## src/rtl/minrv32_mem_pkg.sv

```systemverilog
// Shared definitions for the minrv32 memory arbiter: FSM state encoding
// and bus width constants.
package minrv32_mem_pkg;

    localparam int ADDR_W = 32;
    localparam int DATA_W = 32;
    localparam int STRB_W = 4;

    // Arbiter FSM states: idle, or serving master 0 / master 1.
    typedef enum logic [1:0] {
        IDLE  = 2'd0,
        BUSY0 = 2'd1,
        BUSY1 = 2'd2
    } arb_state_e;

endpackage

```

## src/rtl/mem_arbiter_rr.sv

```systemverilog
// Two-way round-robin picker. On a tie the master that was not granted
// last time wins; a lone request always wins.
module mem_arbiter_rr
    import minrv32_mem_pkg::*;
(
    input  logic [1:0] req_i,
    input  logic       last_grant_i,
    output logic       gnt_valid_o,
    output logic       gnt_idx_o
);

    // Pick the winning master index from the current requests.
    always_comb begin
        gnt_valid_o = 1'b0;
        gnt_idx_o   = 1'b0;
        case (req_i)
            2'b01: begin
                gnt_valid_o = 1'b1;
                gnt_idx_o   = 1'b0;
            end
            2'b10: begin
                gnt_valid_o = 1'b1;
                gnt_idx_o   = 1'b1;
            end
            2'b11: begin
                gnt_valid_o = 1'b1;
                gnt_idx_o   = ~last_grant_i;
            end
            default: begin
                gnt_valid_o = 1'b0;
                gnt_idx_o   = 1'b0;
            end
        endcase
    end

endmodule

```

## src/rtl/mem_arbiter.sv

```systemverilog
// Two-master memory arbiter (fetch = master 0, data = master 1) in front of
// a single downstream memory port. One transaction at a time; a watchdog
// forces completion when memory stalls for TIMEOUT_CYCLES busy cycles.
module mem_arbiter
    import minrv32_mem_pkg::*;
#(
    parameter int TIMEOUT_CYCLES = 255
) (
    input  logic              clock,
    input  logic              reset,

    input  logic              m0_valid,
    input  logic              m0_instr,
    input  logic [ADDR_W-1:0] m0_addr,
    input  logic [DATA_W-1:0] m0_wdata,
    input  logic [STRB_W-1:0] m0_wstrb,
    output logic              m0_ready,
    output logic [DATA_W-1:0] m0_rdata,

    input  logic              m1_valid,
    input  logic              m1_instr,
    input  logic [ADDR_W-1:0] m1_addr,
    input  logic [DATA_W-1:0] m1_wdata,
    input  logic [STRB_W-1:0] m1_wstrb,
    output logic              m1_ready,
    output logic [DATA_W-1:0] m1_rdata,

    output logic              mem_valid,
    output logic              mem_instr,
    output logic [ADDR_W-1:0] mem_addr,
    output logic [DATA_W-1:0] mem_wdata,
    output logic [STRB_W-1:0] mem_wstrb,
    input  logic              mem_ready,
    input  logic [DATA_W-1:0] mem_rdata,

    output logic              busy,
    output logic              grant,
    output logic              timeout
);

    // Counter just wide enough to hold TIMEOUT_CYCLES (at least one bit).
    localparam int CNT_W = (TIMEOUT_CYCLES < 2) ? 1 : $clog2(TIMEOUT_CYCLES + 1);
    localparam logic [CNT_W-1:0] CNT_LAST =
        (TIMEOUT_CYCLES == 0) ? '0 : CNT_W'(TIMEOUT_CYCLES - 1);
    localparam logic TIMEOUT_EN = (TIMEOUT_CYCLES != 0);

    arb_state_e       state_q, state_d;
    logic [CNT_W-1:0] cnt_q, cnt_d;
    logic             last_grant_q, last_grant_d;

    logic             rr_valid_s;
    logic             rr_idx_s;
    logic             sel_s;
    logic             to_hit_s;

    mem_arbiter_rr u_rr (
        .req_i        ({m1_valid, m0_valid}),
        .last_grant_i (last_grant_q),
        .gnt_valid_o  (rr_valid_s),
        .gnt_idx_o    (rr_idx_s)
    );

    // The current busy cycle is the TIMEOUT_CYCLES-th one without mem_ready.
    assign to_hit_s = TIMEOUT_EN && (cnt_q == CNT_LAST);
    assign sel_s    = (state_q == BUSY1);

    // State, stall counter and round-robin history registers.
    always_ff @(posedge clock) begin
        if (reset) begin
            state_q      <= IDLE;
            cnt_q        <= '0;
            last_grant_q <= 1'b1;
        end else begin
            state_q      <= state_d;
            cnt_q        <= cnt_d;
            last_grant_q <= last_grant_d;
        end
    end

    // Next-state logic, downstream request mux and completion routing.
    always_comb begin
        state_d      = state_q;
        cnt_d        = cnt_q;
        last_grant_d = last_grant_q;
        mem_valid    = 1'b0;
        mem_instr    = 1'b0;
        mem_addr     = '0;
        mem_wdata    = '0;
        mem_wstrb    = '0;
        m0_ready     = 1'b0;
        m0_rdata     = '0;
        m1_ready     = 1'b0;
        m1_rdata     = '0;
        busy         = 1'b0;
        grant        = 1'b0;
        timeout      = 1'b0;

        case (state_q)
            IDLE: begin
                // Counter starts from zero on every entry to a busy state;
                // mem_ready is deliberately ignored here.
                cnt_d = '0;
                if (rr_valid_s) begin
                    state_d      = rr_idx_s ? BUSY1 : BUSY0;
                    last_grant_d = rr_idx_s;
                end else begin
                    state_d = IDLE;
                end
            end
            BUSY0, BUSY1: begin
                busy      = 1'b1;
                grant     = sel_s;
                mem_valid = 1'b1;
                if (sel_s) begin
                    mem_instr = m1_instr;
                    mem_addr  = m1_addr;
                    mem_wdata = m1_wdata;
                    mem_wstrb = m1_wstrb;
                end else begin
                    mem_instr = m0_instr;
                    mem_addr  = m0_addr;
                    mem_wdata = m0_wdata;
                    mem_wstrb = m0_wstrb;
                end

                if (mem_ready) begin
                    // Normal completion beats a coincident timeout.
                    state_d = IDLE;
                    if (sel_s) begin
                        m1_ready = 1'b1;
                        m1_rdata = mem_rdata;
                    end else begin
                        m0_ready = 1'b1;
                        m0_rdata = mem_rdata;
                    end
                end else if (to_hit_s) begin
                    // Forced completion with zero read data.
                    state_d = IDLE;
                    timeout = 1'b1;
                    if (sel_s) begin
                        m1_ready = 1'b1;
                    end else begin
                        m0_ready = 1'b1;
                    end
                end else begin
                    cnt_d = cnt_q + CNT_W'(1);
                end
            end
            default: begin
                state_d = IDLE;
                cnt_d   = '0;
            end
        endcase
    end

endmodule

```

## config.mk

```make
export PLATFORM = ihp-sg13g2
export DESIGN_NAME = mem_arbiter
export DESIGN_NICKNAME = d
export VERILOG_FILES = /design/src/rtl/minrv32_mem_pkg.sv /design/src/rtl/mem_arbiter_rr.sv /design/src/rtl/mem_arbiter.sv
export SDC_FILE = /design/constraint.sdc
export NUM_CORES = 1
export LEC_CHECK = 0
export BUFFER_PORTS_ARGS = -buffer_cell sg13g2_buf_2
export CAP_MARGIN = 20
export CORE_MARGIN = 20
export CORE_UTILIZATION = 35
export DETAILED_ROUTE_END_ITERATION = 8
export PLACE_DENSITY = 0.94
export RECOVER_POWER = 50
export SLEW_MARGIN = 20
export SYNTH_ARGS = -nofsm -noshare
export SYNTH_HDL_FRONTEND = slang
export SYNTH_HIERARCHICAL = 1
export SYNTH_SLANG_ARGS = --single-unit
export TNS_END_PERCENT = 100
```

## constraint.sdc

```tcl
create_clock -name clock -period 3.1 [get_ports clock]
set_clock_uncertainty 0.2 [all_clocks]
set_input_delay 0.31 -clock clock [delete_from_list [all_inputs] [get_ports clock]]
set_output_delay 0.31 -clock clock [all_outputs]
set_load 0.005 [all_outputs]
```

# Yosys cells after proc, flatten, opt, wreduce, memory -nomap -nowiden
# Index checks and enable logic that the tools add are counted.
# Widths: inputs -> output; s select.
# word_totals
reg_bits	11
# op_classes
addsub	1
n_eq_ne	7
mux	34
n_bitwise	4
reduce_logical	6
# op_table
op	n
$mux 32	10
$mux 1	16
$add 8x1->8 const B	1
$eq 8x8->1 const B	1
$mux 2	4
$mux 4	2
$eq 2x2->1 const B	3
$eq 2x1->1 const B	2
$not 1->1	4
$pmux 2 s2	1
$reduce_and 2->1	2
$reduce_or 2->1	2
$ne 3x3->1 const B	1
$reduce_or 3->1	1
$logic_not 2->1	1
$pmux 1 s2	1

# Depth between registers and ports, before layout
# Gate-level depths: netlist (run 1).
# depth
depth_word	5
mapped_depth	6

# Modules after synthesis
# The synthesis (run 1) kept the hierarchy.
# by_module_without_submodules
mod	n_inst	cells_each	area_per_inst_um2
mem_arbiter	1	337	3334.1
mem_arbiter_rr	1	3	23.6

# Least setup slack after synthesis (run 1)
# No wires, ideal clock.
# synth_timing
path_kind	reg-to-output
from	reg state_q[0]
to	out mem_addr[22]
t_arrival_ps	664
setup_slack_ps	1926
path_stages_with_launch	7
n_path_buf	2
path_cell_list	dfrbpq_1 -> nand2b_1 -> buf_4 -> inv_4 -> buf_4 -> a22oi_1 -> inv_1
# synth_via
elab_chain_len	3
# synth_rtl
element	line	text
start, declared	mem_arbiter.sv:47	arb_state_e state_q, state_d;
start signal, assigned	mem_arbiter.sv:74	state_q <= state_d;
$eq 2x2->1 / $eq 2x1->1 (equally long branches)	mem_arbiter.sv:65, mem_arbiter.sv:98	
$mux 32 / $reduce_or 2->1 (equally long branches)	mem_arbiter.sv:114, mem_arbiter.sv:98	
$mux 32 (*)	mem_arbiter.sv:98	case (state_q)
end, declared	mem_arbiter.sv:30	output logic [ADDR_W-1:0] mem_addr,
# Every way passes the cells marked *; elsewhere a longest branch is shown, timed or not.

# Worst setup path after layout (run 1)
# layout_timing
from	reg state_q[0]
to	out mem_addr[9]
# The elaborated chain is that of the path after synthesis.

==> reports/qor.csv, run 1 <==
metric;value;unit
cp-start-kind;register;
synth.distinct_cells;27;
synth_comb_area_leader;simple AND/OR/NAND/NOR gates;
cts_buffer_depth;2;
numCtsBuffers;3;
synth-compound-area-share;26.72;%
fillerInstances;556;
ir_drop;1.082;mV
crit_type;reg -> out;
io_buffers;313;
slowest_stage;dfrbpq_1;
final_core_util;65.89;%
core_area;0.009208;sq mm
end_kind;primary output;
yosys.area.top_type;a22oi_1;
syn_to_final_growth;80.56;%
yosysMostFrequentCell;inv_1;
dpl.hpwl;17.48;mm
hold_viol_final;0;
max_stage_delay;230;ps
cts_sinks;11;
critPathMaxFanout;8;
path_delay_family;buffers and inverters;
clk_transition_reported_paths;50;ps
grt_start_max_net_pins;9;
synth_top_area_share;22.29;%
layout.nets;846;
avgSynthCellArea;9.883;sq um
antenna_found_initial;0;
cts_root_buf;buf_4;
dr.first_iter.drc_count;259;
maxSlewViolCount;0;
first_global_vias;3212;
path_cells;nand2b_1 -> inv_1 -> buf_1 -> buf_1 -> buf_1 -> buf_1 -> a22oi_1 -> inv_1 -> buf_2;
outcome;finished, final reports clean;
setup_viol;0;
dieArea;0.01904;sq mm
cts_resized;0;
yosysWarnings;4;
synth-seq-cells;11;
initial_core_util;36.49;%
cts_setup_buffers;0;
cpMostUsedCell;buf_1;
fp.dieW;138.0;microns
synth.mux.area_fraction;1.081;%
p_total;0.6035;mW
synthCells;340;
min_period;2195;ps
grt.busiest_layer;Metal2;
tns;0;ps
metal3_usage;19.56;%
synth_xor_area_share;1.297;%
post_route_cells_drive_above_1_share;38.06;%
syn_area;0.003360;sq mm
power_density;99.47;mW/mm^2
ys_seq_area_share;16.05;%
use_metal4;0.7080;%
tap_cells;0;
h-tree-depth;1;
max_freq;0.4556;GHz
path_buf_inv;7;
routed_wirelength;19.20;mm
io_pins;314;
worstSkewPairLatency;170;ps
slew_headroom;87.11;%
synthSimpleGateAreaFrac;31.72;%
synth_area_leaders;a22oi_1, dfrbpq_1, nor2_1, inv_1, nand2_1;
synthTopCellsByCount;inv_1, a22oi_1, nor2_1, nand2_1, buf_2;
drt_pass1_iterations;4;
rsz0062_at_grt;no;
synth-main-ff-cell;dfrbpq_1;
drv_fanout;0;
postCtsHoldBufs;0;
grt_overflow_total;0;
worstMarginPinSlew;323.1;ps
crit_required;2590;ps
arrival;1680;ps
cts_tree;done;
p_leak;227.1;nW
metal2_usage;34.11;%
routabilityCongestion;0.7128;
drv_cap;0;
num_rows;25;
dr_total_vias;3562;
wire_per_inst;28.65;microns
die_y;138.0;microns
period_share;70.80;%
drc_errors;0;
grt_pass1_wl;26.75;mm
n_antenna_cell;0;
gr-usage-all-layers;13.12;%
via_per_inst;5.316;
ant_nets;0;
hp-class;reg -> reg;
==> metal layers <==
metal / routed length [microns] / vias up
Metal1: - / 1750
Metal2: 9520 / 1602
Metal3: 8509 / 210
Metal4: 1168 / 0
Metal5: 0 / -
==> per-stage QoR <==
stage | cell area, sq um | worst slack (ps) | hold WS (ps) | cells
final | 6067 | 905.3 | 127.9 | 670
after global routing | 6067 | 787.5 | 158.0 | 670
after floorplan | 3433 | 1926 | 94.58 | 350
after CTS | 6218 | 988.5 | 132.0 | 670
after detailed placement | 6169 | 1190 | 121.0 | 666
after global placement | 6169 | 1257 | 111.7 | 666
==> worst paths after layout <==
| kind | from | endpoint | slack, ps | cells after the start |
|---|---|---|---|---|
| worst max-delay path | state_q[0] | mem_addr[9] | 910 | 9 |
| worst min-delay path | cnt_q[4] | cnt_q[4] | 130 | 2 |
| worst max register to register | state_q[0] | state_q[1] | 1790 | 5 |
| worst min register to register | cnt_q[4] | cnt_q[4] | 130 | 2 |
==> layout make-up <==
type | count | area (sq um) | share of cell area, %
repair buffers | 347 | 2972 | 48.98
multi-input cells | 221 | 2014 | 33.19
flip-flops and latches | 11 | 538.9 | 8.882
inverters | 76 | 413.7 | 6.818
tie cells | 11 | 79.83 | 1.316
clock buffers | 3 | 43.55 | 0.7177
clock inverters | 1 | 5.443 | 0.08971
==> power breakdown <==
part / internal [mW] / switching (mW)
combinational: 0.161 / 0.173
sequential: 0.197 / 0.00421
clock: 0.0366 / 0.0321
==> registers in the layout, indices dropped and copies added, names as in the netlist <==
signal / cells
cnt_q: 8
last_grant_q: 1
state_q: 2
==> worst min-delay path, stage by stage (launching register included) <==
cell and delay, ps:
dfrbpq_1 190, o21ai_1 60, a21oi_2 50
==> cells in the final DEF (no fill, tap or decap) <==
cell type	instances
a21oi_1	6
a21oi_2	1
a22oi_1	69
buf_1	97
buf_2	250
buf_4	3
dfrbpq_1	11
inv_1	77
mux2_1	2
nand2_1	37
nand2b_1	4
nand3_1	2
nand3b_1	4
nand4_1	1
nor2_1	68
nor2_2	1
nor2b_1	2
nor3_1	7
nor4_1	1
o21ai_1	7
or2_1	2
or3_1	4
tiehi	11
xnor2_1	2
xor2_1	1
==> cells by family (layout without fill, tap and decap cells) <==
kind of cell / after synthesis / after routing
simple gates: 133 / 133
buf+inv: 107 / 427
compound gates: 83 / 83
flops: 11 / 11
xor+xnor: 3 / 3
mux: 2 / 2
other cells: 1 / 11
Power figures use the tool's default switching activity.
==> inputs of run 2 (changes only) <==
--- a/config.mk
+++ b/config.mk
@@ -8,9 +8,9 @@
 export BUFFER_PORTS_ARGS = -buffer_cell sg13g2_buf_2
 export CAP_MARGIN = 20
 export CORE_MARGIN = 20
-export CORE_UTILIZATION = 35
+export CORE_UTILIZATION = 33
 export DETAILED_ROUTE_END_ITERATION = 8
-export PLACE_DENSITY = 0.94
+export PLACE_DENSITY = 0.89
 export RECOVER_POWER = 50
 export SLEW_MARGIN = 20
 export SYNTH_ARGS = -nofsm -noshare
==> constraint.sdc (replaced) <==
create_clock -name clock -period 2.2 [get_ports clock]
set_clock_uncertainty 0.2 [all_clocks]
set_input_delay 0.22 -clock clock [delete_from_list [all_inputs] [get_ports clock]]
set_output_delay 0.22 -clock clock [all_outputs]
set_load 0.005 [all_outputs]
==> reports/qor.csv, run 2 (synthesized netlist as in run 1, its figures left out) <==
metric;value;unit;change
outcome;finished, final reports clean;;unchanged
drt_pass1_iterations;4;;unchanged
hp-class;in -> reg;;was reg -> reg
r2r_cells;4;;was 5
ir_drop;2.744;mV;was 1.082 mV
largest_registers;cnt_q x8, state_q x2, last_grant_q x1;;unchanged
worstMarginPinSlew;311.7;ps;was 323.1 ps
initial_core_util;35.44;%;was 36.49%
top_register;cnt_q;;unchanged
syn_to_final_growth;81.59;%;was 80.56%
largest_reg_flops;8;;unchanged
die_y;140.9;microns;was 138.0 microns
ant_nets;0;;unchanged
r2r_start;state_q[0];;unchanged
routed_wirelength;18.96;mm;was 19.20 mm
tns;0;ps;unchanged
cts_sinks;11;;unchanged
slew_headroom;87.57;%;was 87.11%
fp.dieW;140.9;microns;was 138.0 microns
r2r_setup_slack;900;ps;was 1790 ps
period_share;86.80;%;
grt_overflow_total;0;;unchanged
fillerInstances;572;;was 556
drc_errors;0;;unchanged
final_cell_mix;buf_2, buf_1, inv_1, a22oi_1, nor2_1;;unchanged
wire_per_inst;28.21;microns;was 28.65 microns
dr_total_vias;3510;;was 3562
end_kind;primary output;;unchanged
final_core_util;64.36;%;was 65.89%
h-tree-depth;1;;unchanged
critPathMaxFanout;8;;unchanged
post_route_cells_drive_above_1_share;38.69;%;was 38.06%
io_pins;314;;unchanged
place_ws;497.0;ps;was 1190 ps
fin_cells;672;;was 670
rsz0062_at_grt;no;;unchanged
arrival;1490;ps;was 1680 ps
maxSlewViolCount;0;;unchanged
cts_root_buf;buf_4;;unchanged
grt_start_max_net_pins;9;;unchanged
cts_tree;done;;unchanged
postCtsHoldBufs;0;;unchanged
r2r-end;state_q[0];;was state_q[1]
min_to;last_grant_q;;was cnt_q[4]
hold_viol_final;0;;unchanged
power_density;139.6;mW/mm^2;was 99.47 mW/mm^2
placed_cells;668;;was 666
via_per_inst;5.223;;was 5.316
max_freq;0.5237;GHz;
first_global_vias;3245;;was 3212
drv_fanout;0;;unchanged
grt_pass1_wl;26.62;mm;was 26.75 mm
clk_transition_reported_paths;40;ps;was 50 ps
setup_viol;0;;unchanged
tap_cells;0;;unchanged
dpl.hpwl;17.34;mm;was 17.48 mm
num_rows;25;;unchanged
gr-usage-all-layers;12.59;%;was 13.12%
io_buffers;313;;unchanged
cts_setup_buffers;0;;unchanged
layout.nets;848;;was 846
min_period;1910;ps;
n_antenna_cell;0;;unchanged
numCtsBuffers;3;;unchanged
multi_input_area;0.002025;sq mm;was 0.002014 sq mm
cp-start-kind;register;;unchanged
crit_type;reg -> out;;unchanged
p_leak;244.9;nW;was 227.1 nW
drv_cap;0;;unchanged
p_total;0.8521;mW;was 0.6035 mW
seq_area;538.9;sq um;unchanged
dr.first_iter.drc_count;301;;was 259
setup_ws;290.5;ps;was 905.3 ps
cts_resized;0;;unchanged
core_area;0.009480;sq mm;was 0.009208 sq mm
holdPathStages;2;;unchanged
crit_required;1780;ps;was 2590 ps
dieArea;0.01986;sq mm;was 0.01904 sq mm
antenna_found_initial;0;;unchanged
worstSkewPairLatency;170;ps;about the same
routabilityCongestion;0.7515;;was 0.7128
min_from;reset;;was cnt_q[4]
final_common_cell;buf_2;;unchanged
cts_buffer_depth;2;;unchanged
==> run 2: cell count changes in the layout (fill, tap and decap cells not counted), sizes merged <==
cell	before	now
buf	350	352
==> run 2: power by group <==
group / internal [mW] / switching (mW) / total [mW]
clock: 0.0515 / 0.0436 / 0.0953
sequential: 0.278 / 0.00559 / 0.284
combinational: 0.231 / 0.242 / 0.473
==> run 2: how the worst max path moves through the flow <==
| stage | startpoint | endpoint | slack [ps] | depth (start not counted) |
|---|---|---|---|---|
| floorplan | state_q[0] | mem_addr[22] | 1120 | 6 |
| global placement | state_q[0] | mem_wdata[26] | 590 | 8 |
| detailed placement | state_q[0] | mem_wdata[12] | 500 | 8 |
| CTS | state_q[0] | mem_wdata[12] | 300 | 8 |
| global route | state_q[0] | mem_wdata[19] | 150 | 8 |
| finish | state_q[0] | mem_wdata[28] | 290 | 8 |
==> run 2: final cells by class <==
cell class                 instances  share of cell area [%]
sequential                        11                   8.831
multi-input combinational        221                   33.18
clock inverter                     1                 0.08921
inverter                          76                   6.869
timing repair buffer             349                   49.00
clock buffer                       3                  0.7136
tie                               11                   1.308
==> run 2: metrics by stage <==
step	instance area, sq um	hold WS [ps]
final	6102	101.3
after global routing	6102	121.9
after CTS	6232	108.9
after detailed placement	6183	127.8
after global placement	6183	109.8
after floorplan	3433	94.58
==> run 2: critical path, cell delays in order, from the launching register on <==
cell,delay [ps]
dfrbpq_1,230
nand2b_1,240
inv_4,70
buf_1,140
buf_1,190
buf_1,200
a22oi_1,120
inv_1,50
buf_2,80
==> run 2: layer usage <==
layer	GRT usage, %	routed length (microns)	vias up
Metal1	-	-	1757
Metal2	31.67	9257	1586
Metal3	19.55	8618	167
Metal4	0.7597	1082	0
Metal5	0	0	-
